## src/rtl/led_status_pkg.sv

```systemverilog
// Shared mode encodings, pulse sub-FSM states and write-legality helper
// for the multi-channel status-LED controller.
package led_status_pkg;

   localparam int MODE_W = 3;

   localparam logic [MODE_W-1:0] MODE_OFF        = 3'd0;
   localparam logic [MODE_W-1:0] MODE_ON         = 3'd1;
   localparam logic [MODE_W-1:0] MODE_BLINK_SLOW = 3'd2;
   localparam logic [MODE_W-1:0] MODE_BLINK_FAST = 3'd3;
   localparam logic [MODE_W-1:0] MODE_PULSE      = 3'd4;

   typedef enum logic {
      PULSE_IDLE   = 1'b0,
      PULSE_ACTIVE = 1'b1
   } pulse_state_e;

   function automatic logic mode_legal(input logic [MODE_W-1:0] mode);
      return (mode <= MODE_PULSE);
   endfunction

endpackage

```

## src/rtl/blink_prescaler.sv

```systemverilog
// Free-running divider: registered one-cycle tick and a phase bit that
// toggles on every wrap of the 0..DIV-1 counter.
module blink_prescaler #(
   parameter int DIV = 2
) (
   input  logic clk,
   input  logic rst_n,
   output logic tick,
   output logic phase
);

   localparam int CNT_W = (DIV > 1) ? $clog2(DIV) : 1;
   localparam logic [CNT_W-1:0] CNT_MAX = CNT_W'(DIV - 1);

   logic [CNT_W-1:0] cnt_q, cnt_d;
   logic             tick_q, tick_d;
   logic             phase_q, phase_d;
   logic             wrap;

   always_comb begin
      wrap    = (cnt_q == CNT_MAX);
      cnt_d   = wrap ? '0 : cnt_q + CNT_W'(1);
      tick_d  = wrap;
      phase_d = phase_q ^ wrap;
   end

   always_ff @(posedge clk or negedge rst_n) begin
      if (!rst_n) begin
         cnt_q   <= '0;
         tick_q  <= 1'b0;
         phase_q <= 1'b0;
      end else begin
         cnt_q   <= cnt_d;
         tick_q  <= tick_d;
         phase_q <= phase_d;
      end
   end

   assign tick  = tick_q;
   assign phase = phase_q;

endmodule

```

## src/rtl/led_status_ctrl.sv

```systemverilog
// Multi-channel status-LED controller: per-channel OFF/ON/blink/pulse modes
// sharing two prescalers. Optional PWM dimming via LED_STATUS_DIM_EN.
module led_status_ctrl
   import led_status_pkg::*;
#(
   parameter int NUM_CH    = 4,
   parameter int CH_W      = (NUM_CH > 1) ? $clog2(NUM_CH) : 1,
   parameter int SLOW_DIV  = 25_000_000,
   parameter int FAST_DIV  = 6_250_000,
   parameter int PULSE_LEN = 4
) (
   input  logic              clk,
   input  logic              rst_n,
   input  logic              wr_en,
   input  logic [CH_W-1:0]   wr_ch,
   input  logic [MODE_W-1:0] wr_mode,
   output logic [NUM_CH-1:0] led,
   output logic [NUM_CH-1:0] busy,
   output logic              err
`ifdef LED_STATUS_DIM_EN
   ,
   input  logic [3:0]        duty
`endif
);

   localparam int PCNT_W = $clog2(PULSE_LEN + 1);

   logic slow_tick, slow_phase, fast_phase;
   logic wr_ok;
   logic err_q;
   logic lit_en;

   blink_prescaler #(.DIV(SLOW_DIV)) u_slow (
      .clk   (clk),
      .rst_n (rst_n),
      .tick  (slow_tick),
      .phase (slow_phase)
   );

   blink_prescaler #(.DIV(FAST_DIV)) u_fast (
      .clk   (clk),
      .rst_n (rst_n),
      .tick  (),
      .phase (fast_phase)
   );

   assign wr_ok = ({1'b0, wr_ch} < (CH_W + 1)'(NUM_CH)) && mode_legal(wr_mode);

   always_ff @(posedge clk or negedge rst_n) begin
      if (!rst_n) begin
         err_q <= 1'b0;
      end else begin
         err_q <= wr_en && !wr_ok;
      end
   end

   assign err = err_q;

`ifdef LED_STATUS_DIM_EN
   logic [3:0] pwm_cnt_q, pwm_cnt_d;

   assign pwm_cnt_d = (pwm_cnt_q == 4'd14) ? 4'd0 : pwm_cnt_q + 4'd1;

   always_ff @(posedge clk or negedge rst_n) begin
      if (!rst_n) begin
         pwm_cnt_q <= 4'd0;
      end else begin
         pwm_cnt_q <= pwm_cnt_d;
      end
   end

   // Counter never reaches 15, so duty>=15 keeps the LED fully lit.
   assign lit_en = (pwm_cnt_q < duty);
`else
   assign lit_en = 1'b1;
`endif

   genvar gi;
   generate
      for (gi = 0; gi < NUM_CH; gi++) begin : g_ch
         logic [MODE_W-1:0] mode_q, mode_d;
         pulse_state_e      pst_q, pst_d;
         logic [PCNT_W-1:0] pcnt_q, pcnt_d;
         logic              led_q, led_d;
         logic              wr_hit;
         logic              lit;

         assign wr_hit = wr_en && wr_ok && (wr_ch == CH_W'(gi));

         always_comb begin
            mode_d = mode_q;
            pst_d  = pst_q;
            pcnt_d = pcnt_q;
            lit    = 1'b0;

            unique case (mode_q)
               MODE_ON:         lit = 1'b1;
               MODE_BLINK_SLOW: lit = slow_phase;
               MODE_BLINK_FAST: lit = fast_phase;
               MODE_PULSE:      lit = 1'b1;
               default:         lit = 1'b0;
            endcase
            led_d = lit && lit_en;

            if (pst_q == PULSE_ACTIVE && slow_tick) begin
               if (pcnt_q == PCNT_W'(1)) begin
                  mode_d = MODE_OFF;
                  pst_d  = PULSE_IDLE;
                  pcnt_d = '0;
               end else begin
                  pcnt_d = pcnt_q - PCNT_W'(1);
               end
            end

            // A write on the expiry edge overrides the expiry above.
            if (wr_hit) begin
               mode_d = wr_mode;
               if (wr_mode == MODE_PULSE) begin
                  pst_d  = PULSE_ACTIVE;
                  pcnt_d = PCNT_W'(PULSE_LEN);
               end else begin
                  pst_d  = PULSE_IDLE;
                  pcnt_d = '0;
               end
            end
         end

         always_ff @(posedge clk or negedge rst_n) begin
            if (!rst_n) begin
               mode_q <= MODE_OFF;
               pst_q  <= PULSE_IDLE;
               pcnt_q <= '0;
               led_q  <= 1'b0;
            end else begin
               mode_q <= mode_d;
               pst_q  <= pst_d;
               pcnt_q <= pcnt_d;
               led_q  <= led_d;
            end
         end

         assign led[gi]  = led_q;
         assign busy[gi] = (pst_q == PULSE_ACTIVE);
      end
   endgenerate

endmodule
```

## config.mk

```make
export PLATFORM = ihp-sg13g2
export DESIGN_NAME = led_status_ctrl
export DESIGN_NICKNAME = d
export VERILOG_FILES = /design/src/rtl/led_status_pkg.sv /design/src/rtl/blink_prescaler.sv /design/src/rtl/led_status_ctrl.sv
export SDC_FILE = /design/constraint.sdc
export NUM_CORES = 1
export LEC_CHECK = 0
export BUFFER_PORTS_ARGS = -buffer_cell sg13g2_buf_2
export CORE_AREA = 25 25 133 136
export DETAILED_ROUTE_END_ITERATION = 8
export DIE_AREA = 0 0 158 161
export HOLD_SLACK_MARGIN = 0.06
export PLACE_DENSITY = 0.77
export SLEW_MARGIN = 20
export SYNTH_ARGS = -nofsm -noshare
export SYNTH_HDL_FRONTEND = slang
export SYNTH_SLANG_ARGS = --single-unit
```

## constraint.sdc

```tcl
create_clock -name clk -period 1.67 [get_ports clk]
set_clock_uncertainty 0.2 [all_clocks]
set_input_delay 0.167 -clock clk [delete_from_list [all_inputs] [get_ports clk]]
set_output_delay 0.167 -clock clk [all_outputs]
set_load 0.01 [all_outputs]
```

# After elaboration in Yosys (flattened, before gate mapping)
# Cells that the tools add are included.
[totals]
ff_bits = 84
input_bits = 8
output_inout_bits = 9
[op_classes]
n_addsub = 6
order_cmp = 1
eq_ne = 26
muxes = 44
bitwise_logic = 2
n_reduce_logical = 28
[op_table]
columns = ["op", "n"]
rows = [
  ["$mux 3", 25],
  ["$add 25x1->25 const B", 1],
  ["$eq 25x25->1 const B", 1],
  ["$mux 25", 1],
  ["$eq 3x1->1 const B", 8],
  ["$eq 3x2->1 const B", 8],
  ["$add 23x1->23 const B", 1],
  ["$eq 23x23->1 const B", 1],
  ["$mux 23", 1],
  ["$reduce_bool 2->1", 8],
  ["$eq 3x3->1 const B", 5],
  ["$mux 1", 13],
  ["$pmux 1 s3", 4],
  ["$sub 3x1->3 const B", 4],
  ["$logic_and 1x1->1", 10],
  ["$reduce_and 2->1", 4],
  ["$reduce_or 2->1", 4],
  ["$eq 2x2->1 const B", 2],
  ["$le 3x3->1 const B", 1],
  ["$eq 2x1->1 const B", 1],
  ["$logic_not 2->1", 1],
  ["$xor 1x1->1", 2],
  ["$logic_not 1->1", 1],
]

# Longest topological paths before layout
# Gate-level depths: netlist of run 1.
[depth]
word_depth = 5
ltp_mapped = 7

# By module
# From an unflattened synthesis of run 1, not the netlist that was laid out.
[hier_totals]
hier_cells = 389
hier_area_um2 = 7215.8
[modules_own_cells]
columns = ["mod", "n_inst", "cells_each", "area_each_um2", "seq_area_each_um2"]
rows = [
  ["led_status_ctrl", 1, 147, 2563.7, 1420.7],
  ["blink_prescaler (u_slow)", 1, 124, 2424.0, 1322.7],
  ["blink_prescaler (u_fast)", 1, 118, 2228.1, 1224.7],
]

# Worst setup path before layout of run 1
# Ideal clock, no wire load.
[synth_timing]
path_kind = "register to register"
from = "register u_fast.cnt_q[0]"
to = "register u_fast.cnt_q[19]"
t_arrival_ns = 1.137
path_slack_ns = 0.210
path_stages_with_launch = 6
n_path_buf = 0
synth_period_minus_slack_ns = 1.460
cell_sequence = "dfrbpq_1 nand4_1 nor4_2 nand4_1 xor2_1 nor2_2"
[synth_between]
elab_chain_cells = 2
elab_cells_between_ends = 3
[synth_lines]
columns = ["item", "line", "source"]
rows = [
  ["start, declared", "blink_prescaler.sv:15", "logic [CNT_W-1:0] cnt_q, cnt_d;"],
  ["start signal, assigned", "blink_prescaler.sv:33", "cnt_q <= cnt_d;"],
  ["$add 23x1->23 or $eq 23x23->1 (tied branches)", "blink_prescaler.sv:22, blink_prescaler.sv:21", ""],
  ["$mux 23 (*)", "blink_prescaler.sv:22", "cnt_d = wrap ? '0 : cnt_q + CNT_W'(1);"],
  ["net u_fast.cnt_d[19]", "blink_prescaler.sv:15", ""],
]
# Mark *: on every way through the listed nets, which the timed path passes. The rest lies on a longest branch.
# A chain may end at the register's enable or synchronous reset.

# Worst setup path after layout of run 1
[layout_timing]
from = "input wr_mode[1]"
to = "register g_ch[3].mode_q[1]"
[layout_between]
elab_chain_cells = 5
elab_cells_between_ends = 7
[layout_lines]
columns = ["item", "line", "source"]
rows = [
  ["start, declared", "led_status_ctrl.sv:16", "input logic [MODE_W-1:0] wr_mode,"],
  ["$le 3x3->1", "led_status_pkg.sv:19", "return (mode <= MODE_PULSE);"],
  ["$logic_and 1x1->1 (2 in a row)", "led_status_ctrl.sv:88", "assign wr_hit = wr_en && wr_ok && (wr_ch == CH_W'(gi));"],
  ["$reduce_bool 2->1 (no line)", "--", ""],
  ["$reduce_and 2->1 (no line)", "--", ""],
  ["end signal, assigned", "led_status_ctrl.sv:135", "mode_q <= mode_d;"],
  ["end, declared", "led_status_ctrl.sv:81", "logic [MODE_W-1:0] mode_q, mode_d;"],
]
# Several ways; a longest one is shown, not always the timed one.

==> results of run 1 <==
## layout make-up
| class | count | area share (%) |
|---|---|---|
| sequential | 80 | 51.53 |
| multi-input combinational | 259 | 35.71 |
| timing repair buffer | 51 | 6.536 |
| clock buffer | 17 | 5.153 |
| inverter | 15 | 1.073 |
## cells by family after synthesis
| family | count (synthesis) |
|---|---|
| xor+xnor | 56 |
| mux | 2 |
| simple gates | 170 |
| buf+inv | 29 |
| compound gates | 31 |
| flops | 80 |
## critical path: stages
cell and delay (ps):
dlygate4sd3_1 360, buf_2 110, o21ai_1 140, nand3_1 150
nor2_2 170, nand2_1 90, o21ai_1 40, dlygate4sd3_1 380
## cells in the final DEF, fill, tap and decap left out, drive strengths merged
| cell type | netlist | final |
|---|---|---|
| dfrbpq | 80 | 80 |
| buf | 14 | 58 |
| nor2 | 36 | 36 |
| nand2 | 32 | 32 |
| xnor2 | 30 | 30 |
| xor2 | 26 | 26 |
| o21ai | 22 | 22 |
| nand2b | 17 | 17 |
| nand3 | 16 | 16 |
| inv | 15 | 15 |
| nand4 | 13 | 13 |
| nor2b | 13 | 13 |
| nor4 | 12 | 12 |
| dlygate4sd3 | 0 | 10 |
| and2 | 9 | 9 |
| and4 | 6 | 6 |
| nor3 | 6 | 6 |
| a21oi | 4 | 4 |
| and3 | 4 | 4 |
| a221oi | 3 | 3 |
| or2 | 2 | 2 |
| nand3b | 2 | 2 |
| mux2 | 2 | 2 |
| or3 | 1 | 1 |
| a21o | 1 | 1 |
| or4 | 1 | 1 |
| a22oi | 1 | 1 |
## worst max path at each step
stage,start,to,slack (ps),depth (start not counted)
floorplan,u_fast.cnt_q[0]$_DFF_PN0_,u_fast.cnt_q[19]$_DFF_PN0_,210,5
global placement,u_slow.cnt_q[11]$_DFF_PN0_,u_slow.cnt_q[11]$_DFF_PN0_,150,6
detailed placement,u_slow.cnt_q[11]$_DFF_PN0_,u_slow.cnt_q[12]$_DFF_PN0_,90,6
CTS,wr_mode[1],g_ch[3].mode_q[1]$_DFFE_PN0P_,20,8
global route,u_slow.cnt_q[11]$_DFF_PN0_,u_slow.cnt_q[11]$_DFF_PN0_,-6,6
finish,wr_mode[1],g_ch[3].mode_q[1]$_DFFE_PN0P_,80,8
## power by group
group	switching [mW]	internal (mW)
registers	0.0468	2.70
logic	0.0973	0.101
clock network	0.454	0.721
## metal layers
layer,vias to the layer above,global-route usage (%)
Metal3,42,8.479
Metal4,2,0
Metal5,-,0
Metal1,1418,-
Metal2,1187,14.82
## flip-flops by register name (all words and copies together), names as in the netlist
name / count
err: 1
u_slow.phase: 1
u_fast.cnt_q: 23
g_ch.led_q: 4
u_fast.phase: 1
u_slow.tick: 1
g_ch.mode_q: 12
u_slow.cnt_q: 25
g_ch.pcnt_q: 12
## what timing repair did
item	4_1_cts	5_1_grt
setup endpoints to repair	0	12
gates resized for setup	0	2
hold endpoints to repair	26	0
hold buffers	10	0
## metrics by stage
| step | cell area [µm²] | utilization, % | total power, mW | setup TNS [ps] |
|---|---|---|---|---|
| after global routing | 7606 | 66.84 | 4.250 | -5.642 |
| final | 7606 | 66.84 | 4.121 | 0 |
| after global placement | 7036 | 61.83 | 2.945 | 0 |
| after detailed placement | 7036 | 61.83 | 2.956 | 0 |
| after CTS | 7591 | 66.71 | 4.152 | 0 |
| after floorplan | 6808 | - | 2.867 | 0 |
==> results.sh, run 1 <==
export IMPL_status="finished, violations left"
export IMPL_violations="fanout limit"
export IMPL_final_cell_count_no_fill=422
export IMPL_io_pins=17
export IMPL_syn_inst=368
export IMPL_gr_total_overflow=0
export IMPL_synth_seq_cells=80
export IMPL_cts_root_buf="buf_4"
export IMPL_syn_nets=376
export IMPL_r2r_end="u_slow.cnt_q[11]$_DFF_PN0_"
export IMPL_antenna_found_initial=0
export IMPL_gp_congestion=0.4539
export IMPL_core_um2=11380
export IMPL_die_w_um=158
export IMPL_metal3_wirelength_um=4070
export IMPL_numCtsBuffers=17
export IMPL_postSynthAreaPerCell_um2=18.50
export IMPL_topRoutingLayerUsed="Metal5"
export IMPL_drtAntennaViolNets=0
export IMPL_ys_flop_type="dfrbpq_1"
export IMPL_fin_crit_ps=1592
export IMPL_drive_above_1_share_pct=9.242
export IMPL_grt_pass1_vias=2802
export IMPL_fmax_mhz=628.1
export IMPL_grt_first_pass_wirelength_um=16440
export IMPL_firstDrtPassIters=4
export IMPL_cp_arrival_ps=1600
export IMPL_synth_common_cells="dfrbpq_1 (80), nor2_1 (35), nand2_1 (32), xnor2_1 (30), xor2_1 (26)"
export IMPL_num_vias=2649
export IMPL_synth_comb_area_leader="simple AND/OR/NAND/NOR gates"
export IMPL_rrSetupSlack_ps=110
export IMPL_post_drt_wl_per_cell_um=23.17
export IMPL_required_ps=1680
export IMPL_hold_path_class="register to register"
export IMPL_powerDensity_nw_per_um2=541.8
export IMPL_ys_warn_count=1
export IMPL_clock_latency_ps=330
export IMPL_critPathMaxFanout=7
export IMPL_crit_type="input pin to register"
export IMPL_initial_core_util_pct=59.82
export IMPL_slew_headroom_pct=88.66
export IMPL_ys_seq_area_share_pct=57.57
export IMPL_holdWs_ps=79.31
export IMPL_pre_cts_slack_ps=94.43
export IMPL_io_buffers=16
export IMPL_cts_htree_levels=4
export IMPL_synth_compound_area_share_pct=4.450
export IMPL_yosys_top_cells_area="dfrbpq_1 (58%), xnor2_1 (6.4%), xor2_1 (5.5%)"
export IMPL_cts_tree="done"
export IMPL_setup_slack_ps=77.90
export IMPL_leakagePower_nw=280.8
export IMPL_grt_start_max_net_pins=17
export IMPL_clk_pin_slew_worst_paths_ps=30
export IMPL_post_route_drc_count=0
export IMPL_yosysMostFrequentCell="dfrbpq_1"
export IMPL_cp_start_kind="input pin"
export IMPL_muxShareOfSynthArea_pct=0.5331
export IMPL_yosysTopAreaCell="dfrbpq_1"
export IMPL_die_area_um2=25440
export IMPL_vdd_drop_max_mv=25.83
export IMPL_setup_viol=0
export IMPL_worstReg2RegStart="u_slow.cnt_q[11]$_DFF_PN0_"
export IMPL_viasPerCell=6.277
export IMPL_dp_final_hpwl_um=7253
export IMPL_maxCapViolCount=0
export IMPL_hold_depth=1
export IMPL_synth_top_area_share_pct=57.57
export IMPL_holdPathEnd="u_slow.cnt_q[3]$_DFF_PN0_"
export IMPL_multi_input_area_um2=2716
export IMPL_n_antenna_cell=0
export IMPL_drt_iter0_markers=152
export IMPL_final_seq_area_um2=3919
export IMPL_fanout_violations=1
export IMPL_cts_sinks=80
export IMPL_row_count=28
export IMPL_grt_usage_pct=5.665
export IMPL_worst_slew_pin_slew_ps=284.3
export IMPL_slew_viol_final=0
export IMPL_n_tap_cell=0
export IMPL_dpl_cell_count=395
export IMPL_synth_simple_gate_area_share_pct=22.76
export IMPL_reg2regPathDepth=6
export IMPL_wl_metal4_um=194
export IMPL_synth_cell_type_count=30
export IMPL_cts_setup_buffers=0
export IMPL_wl_metal2_um=5510
export IMPL_area_growth_pct=11.73
export IMPL_clk_path_buf_depth=2
export IMPL_fp_dieH_um=161
export IMPL_final_nets=432
export IMPL_min_delay_start="u_slow.cnt_q[3]$_DFF_PN0_"
export IMPL_cp_end_kind="register"
export IMPL_final_hold_viol_count=0
export IMPL_synthXorXnorAreaFrac_pct=11.94
export IMPL_wl_um=9777
export IMPL_n_fill_cell=523
export IMPL_finalCritPeriodShare_pct=95.34
export IMPL_syn_area_um2=6808
No activity file was read; power rests on OpenSTA's default activity.
==> inputs of run 2 (changes only) <==
--- a/config.mk
+++ b/config.mk
@@ -5,11 +5,13 @@
 export SDC_FILE = /design/constraint.sdc
 export NUM_CORES = 1
 export LEC_CHECK = 0
+export ABC_AREA = 0
 export BUFFER_PORTS_ARGS = -buffer_cell sg13g2_buf_2
 export CORE_AREA = 25 25 133 136
 export DETAILED_ROUTE_END_ITERATION = 8
 export DIE_AREA = 0 0 158 161
 export HOLD_SLACK_MARGIN = 0.06
+export MAX_ROUTING_LAYER = Metal4
 export PLACE_DENSITY = 0.77
 export SLEW_MARGIN = 20
 export SYNTH_ARGS = -nofsm -noshare
==> constraint.sdc (replaced) <==
create_clock -name clk -period 2 [get_ports clk]
set_clock_uncertainty 0.2 [all_clocks]
set_input_delay 0.2 -clock clk [delete_from_list [all_inputs] [get_ports clk]]
set_output_delay 0.2 -clock clk [all_outputs]
set_load 0.01 [all_outputs]
==> run 2 against run 1 <==
Clock-buffer cell count unchanged. Register-to-register slack better by 240 ps. Critical endpoint unchanged. Total power is 16% lower. Highest routed layer is now Metal4. The flow still finishes with violations (fanout limit). Die area unchanged. Via count down 2.0%. Setup slack better by 180 ps. Hold slack gained 6.3 ps. Core utilization fell by 0.41 points. Routed wire length down 4.5%. Design area decreased by 0.62%.
==> results.sh, run 2 (synthesis results as in run 1) <==
export IMPL_powerDensity_nw_per_um2=455.6
export IMPL_leakagePower_nw=285.2
export IMPL_violations="fanout limit"
export IMPL_grt_pass1_vias=2648
export IMPL_fmax_mhz=572.6
export IMPL_final_cell_mix="dfrbpq_1 (80), nor2_1 (35), nand2_1 (32)"
export IMPL_p_seq_share_pct=66.6
export IMPL_grt_start_max_net_pins=17
export IMPL_cp_start_kind="input pin"
export IMPL_largest_register="u_slow.cnt_q"
export IMPL_p_sw_mw=0.5062
export IMPL_drive_above_1_share_pct=9.091
export IMPL_grt_usage_pct=7.474
export IMPL_cp_arrival_ps=1750
export IMPL_grt_first_pass_wirelength_um=15620
export IMPL_gp_congestion=0.5594
export IMPL_vdd_drop_max_mv=5.938
export IMPL_fanout_violations=1
export IMPL_p_int_mw=2.938
export IMPL_core_um2=11380
export IMPL_die_w_um=158
export IMPL_combPwrFrac_pct=4.6
export IMPL_pre_cts_slack_ps=360.2
export IMPL_clk_pin_slew_worst_paths_ps=30
export IMPL_drtAntennaViolNets=0
export IMPL_num_vias=2596
export IMPL_n_antenna_cell=0
export IMPL_cts_root_buf="buf_4"
export IMPL_top_regs="u_slow.cnt_q: 25 flops, u_fast.cnt_q: 23 flops"
export IMPL_required_ps=2000
export IMPL_final_hold_viol_count=0
export IMPL_slew_viol_final=0
export IMPL_largest_reg_flops=25
export IMPL_finalSetupTns_ps=0
export IMPL_initial_core_util_pct=59.82
export IMPL_setup_slack_ps=253.6
export IMPL_cts_sinks=80
export IMPL_swShare_pct=14.70
export IMPL_final_nets=428
export IMPL_numCtsBuffers=17
export IMPL_clk_path_buf_depth=2
export IMPL_post_drt_wl_per_cell_um=22.34
export IMPL_status="finished, violations left"
export IMPL_drt_iter0_markers=129
export IMPL_cts_tree="done"
export IMPL_gr_total_overflow=0
export IMPL_cts_htree_levels=4
export IMPL_io_buffers=16
export IMPL_final_cell_count_no_fill=418
export IMPL_post_route_drc_count=0
export IMPL_antenna_found_initial=0
export IMPL_crit_type="input pin to register"
export IMPL_dp_final_hpwl_um=6747
export IMPL_clock_latency_ps=330
export IMPL_fin_crit_ps=1746
export IMPL_hold_path_class="register to register"
export IMPL_worst_slew_pin_slew_ps=352.2
export IMPL_slew_headroom_pct=85.95
export IMPL_area_growth_pct=11.03
export IMPL_row_count=28
export IMPL_die_area_um2=25440
export IMPL_setup_viol=0
export IMPL_rsz0062_at_grt="false"
export IMPL_viasPerCell=6.211
export IMPL_finalCritPeriodShare_pct=87.32
export IMPL_wl_um=9337
export IMPL_maxCapViolCount=0
export IMPL_n_tap_cell=0
export IMPL_cp_end_kind="register"
export IMPL_critPathMaxFanout=8
export IMPL_fp_dieH_um=161
export IMPL_dpl_cell_count=391
export IMPL_clkPwrFrac_pct=28.8
export IMPL_io_pins=17
export IMPL_firstDrtPassIters=4
export IMPL_final_common_cell="dfrbpq_1"
export IMPL_final_core_util_pct=66.42
[run 2: changes by cell type in the layout (fill, tap and decap cells not counted), sizes merged]
cell	change
buf	-4
[run 2: through the flow]
| stage | power, mW | cell area [µm²] | hold WS [ps] |
|---|---|---|---|
| 6_report | 3.444 | 7559 | 85.58 |
| 5_1_grt | 3.549 | 7559 | 107.4 |
| 4_1_cts | 3.470 | 7559 | 89.16 |
| 3_5_place_dp | 2.465 | 7004 | 80.08 |
| 3_3_place_gp | 2.459 | 7004 | 68.25 |
| 2_1_floorplan | 2.394 | 6808 | 58.99 |
[run 2: final cells by class]
type / count / area [µm²]
clock buffers: 17 / 391.9
flip-flops and latches: 80 / 3919
inverters: 15 / 81.65
fillers: 522 / 3821
multi-input cells: 259 / 2702
repair buffers: 47 / 464.5
[run 2: power groups by stage]
stage / registers [mW] / logic [mW] / clock network, mW
after floorplan: 2.30 / 0.0899 / 0
after global placement: 2.31 / 0.146 / 0
after detailed placement: 2.32 / 0.150 / 0
after CTS: 2.29 / 0.163 / 1.01
after global routing: 2.30 / 0.178 / 1.07
final: 2.29 / 0.159 / 0.991
[run 2: final timing paths]
check / startpoint / endpoint / slack (ps) / cells after the start
min in group asynchronous: rst_n / u_slow.cnt_q[22]$_DFF_PN0_ / 250 / 2
hold / removal: u_slow.cnt_q[3]$_DFF_PN0_ / u_slow.cnt_q[3]$_DFF_PN0_ / 90 / 1
setup reg to reg: u_fast.cnt_q[0]$_DFF_PN0_ / u_fast.cnt_q[19]$_DFF_PN0_ / 350 / 5
max in group asynchronous: rst_n / u_fast.cnt_q[16]$_DFF_PN0_ / 750 / 5
setup / recovery: wr_mode[1] / g_ch[3].mode_q[1]$_DFFE_PN0P_ / 250 / 9
hold reg to reg: u_slow.cnt_q[3]$_DFF_PN0_ / u_slow.cnt_q[3]$_DFF_PN0_ / 90 / 1
[run 2: worst max-delay path: stages]
cell	delay, ps
dlygate4sd3_1	360
buf_2	110
o21ai_1	140
nand3_1	120
dlygate4sd3_1	400
nor2_1	100
buf_1	180
nand2_1	80
o21ai_1	40
[run 2: what timing repair did]
action	4_1_cts	5_1_grt
setup buffers	0	0
endpoints found under the hold margin	26	0
hold buffers	10	0
setup endpoints to repair	0	0
resized for setup	0	0
[run 2: routing by layer]
metal   wire, µm  track usage (%)
Metal5         0                -
Metal3      4016            8.451
Metal4       171                0
Metal2      5149            13.72
==> inputs of run 3 (changes only) <==
--- a/config.mk
+++ b/config.mk
@@ -7,12 +7,13 @@
 export LEC_CHECK = 0
 export ABC_AREA = 0
 export BUFFER_PORTS_ARGS = -buffer_cell sg13g2_buf_2
-export CORE_AREA = 25 25 133 136
+export CORE_AREA = 25 25 157 160
 export DETAILED_ROUTE_END_ITERATION = 8
-export DIE_AREA = 0 0 158 161
+export DIE_AREA = 0 0 182 185
 export HOLD_SLACK_MARGIN = 0.06
 export MAX_ROUTING_LAYER = Metal4
-export PLACE_DENSITY = 0.77
+export PLACE_DENSITY = 0.54
+export RECOVER_POWER = 100
 export SLEW_MARGIN = 20
 export SYNTH_ARGS = -nofsm -noshare
 export SYNTH_HDL_FRONTEND = slang
==> run 3 against run 2 <==
The flow still finishes with violations (fanout limit). Core utilization shrank 23 points. Maximum frequency shrank 1.9%. Sequential share of layout area is essentially flat. Register-to-register slack lost 80 ps. Routed wire length grew 0.63%. First-iteration DRC count shrank 3.9%. Cell count grew 0.48%. Setup slack lost 33 ps. Critical path depth is the same. Largest power group unchanged.
==> results.sh, run 3 (synthesis results as in run 1) <==
export IMPL_io_pins=17
export IMPL_clk_pin_slew_worst_paths_ps=30
export IMPL_cts_resized=0
export IMPL_cp_end_kind="register"
export IMPL_wl_metal2_um=4907
export IMPL_cts_root_buf="buf_4"
export IMPL_status="finished, violations left"
export IMPL_row_count=35
export IMPL_die_w_um=182
export IMPL_slew_viol_final=0
export IMPL_dp_final_hpwl_um=6898
export IMPL_wl_um=9396
export IMPL_slowest_stage="dlygate4sd3_1"
export IMPL_antenna_found_initial=0
export IMPL_gp_congestion=0.6103
export IMPL_maxCapViolCount=0
export IMPL_top_regs="u_slow.cnt_q: 25 flops, u_fast.cnt_q: 23 flops"
export IMPL_holdWs_ps=82.62
export IMPL_leakagePower_nw=654.9
export IMPL_n_tap_cell=0
export IMPL_core_um2=17400
export IMPL_final_cell_mix="dfrbpq_1 (80), nor2_1 (35), buf_1 (33)"
export IMPL_n_fill_cell=1026
export IMPL_area_growth_pct=10.93
export IMPL_critPathMaxFanout=8
export IMPL_numCtsBuffers=17
export IMPL_clk_path_buf_depth=2
export IMPL_grt_first_pass_wirelength_um=15830
export IMPL_n_antenna_cell=0
export IMPL_max_stage_delay_ps=420
export IMPL_post_route_drc_count=0
export IMPL_cts_sinks=80
export IMPL_drtAntennaViolNets=0
export IMPL_final_cell_count_no_fill=420
export IMPL_hold_buffers=11
export IMPL_io_buffers=16
export IMPL_fp_dieH_um=185
export IMPL_powerDensity_nw_per_um2=455.6
export IMPL_largest_reg_flops=25
export IMPL_path_cells="dlygate4sd3_1, buf_1, o21ai_1, nand3_1, dlygate4sd3_1, nor2_1, buf_1, nand2_1, o21ai_1"
export IMPL_largest_register="u_slow.cnt_q"
export IMPL_final_hold_viol_count=0
export IMPL_critPathTopFamily="buffers and inverters"
export IMPL_firstDrtPassIters=4
export IMPL_final_common_cell="dfrbpq_1"
export IMPL_cp_arrival_ps=1780
export IMPL_grt_pass1_vias=2812
export IMPL_final_nets=430
export IMPL_drt_iter0_markers=124
export IMPL_critical_path_buf_inv_count=4
export IMPL_initial_core_util_pct=39.12
export IMPL_cp_start_kind="input pin"
export IMPL_final_seq_area_um2=3919
export IMPL_grt_start_max_net_pins=17
export IMPL_cts_tree="done"
export IMPL_die_area_um2=33670
export IMPL_required_ps=2010
export IMPL_finalCritPeriodShare_pct=88.97
export IMPL_worst_slew_pin_slew_ps=397.7
export IMPL_slew_headroom_pct=84.14
export IMPL_violations="fanout limit"
export IMPL_grt_usage_pct=5.673
export IMPL_cts_htree_levels=4
export IMPL_clock_latency_ps=340
export IMPL_finalSetupTns_ps=0
export IMPL_cts_setup_buffers=0
export IMPL_setup_viol=0
export IMPL_vdd_drop_max_mv=3.011
export IMPL_wl_metal4_um=115
export IMPL_crit_type="input pin to register"
export IMPL_hold_path_class="register to register"
export IMPL_drive_above_1_share_pct=5.714
export IMPL_multi_input_area_um2=2694
export IMPL_post_drt_wl_per_cell_um=22.37
export IMPL_viasPerCell=6.176
export IMPL_fin_crit_ps=1779
export IMPL_fmax_mhz=562.0
export IMPL_dpl_cell_count=392
export IMPL_fanout_violations=1
export IMPL_metal3_wirelength_um=4372
export IMPL_num_vias=2594
export IMPL_gr_total_overflow=0
export IMPL_rsz0062_at_grt="false"
## run 3: layer usage
layer   vias up  track usage [%]  share of wire (%)
Metal5        -                -                  0
Metal4        0                0                1.2
Metal3       16            6.804                 47
Metal2     1170            9.852                 52
Metal1     1408                -                  -
## run 3: worst paths after layout
check | to | from | slack (ps) | cells after the start
max | g_ch[3].mode_q[2]$_DFFE_PN0P_ | wr_mode[1] | 220 | 9
min in group asynchronous | u_slow.phase$_DFF_PN0_ | rst_n | 250 | 2
max in group asynchronous | g_ch[2].mode_q[1]$_DFFE_PN0P_ | rst_n | 790 | 4
max reg2reg | u_fast.cnt_q[15]$_DFF_PN0_ | u_fast.cnt_q[0]$_DFF_PN0_ | 270 | 5
min | u_slow.cnt_q[3]$_DFF_PN0_ | u_slow.cnt_q[3]$_DFF_PN0_ | 80 | 1
min reg2reg | u_slow.cnt_q[3]$_DFF_PN0_ | u_slow.cnt_q[3]$_DFF_PN0_ | 80 | 1
## run 3: through the flow
step | power, mW | worst slack, ps | cell area, µm² | utilization (%)
after global placement | 2.460 | 383.5 | 7007 | 40.27
after detailed placement | 2.466 | 322.2 | 7007 | 40.27
after CTS | 3.474 | 267.4 | 7579 | 43.56
final | 3.441 | 220.6 | 7552 | 43.40
after floorplan | 2.394 | 539.9 | 6808 | -
after global routing | 3.553 | 94.31 | 7552 | 43.40
## run 3: cell type report
cell class | instances | share of cell area (%)
Multi-Input combinational cell | 259 | 35.68
Inverter | 15 | 1.081
Timing Repair Buffer | 49 | 6.151
Sequential cell | 80 | 51.90
Clock buffer | 17 | 5.190
## run 3: report_power, final
group	internal, mW	switching [mW]
clock	0.603	0.394
sequential	2.25	0.0378
combinational	0.0737	0.0770
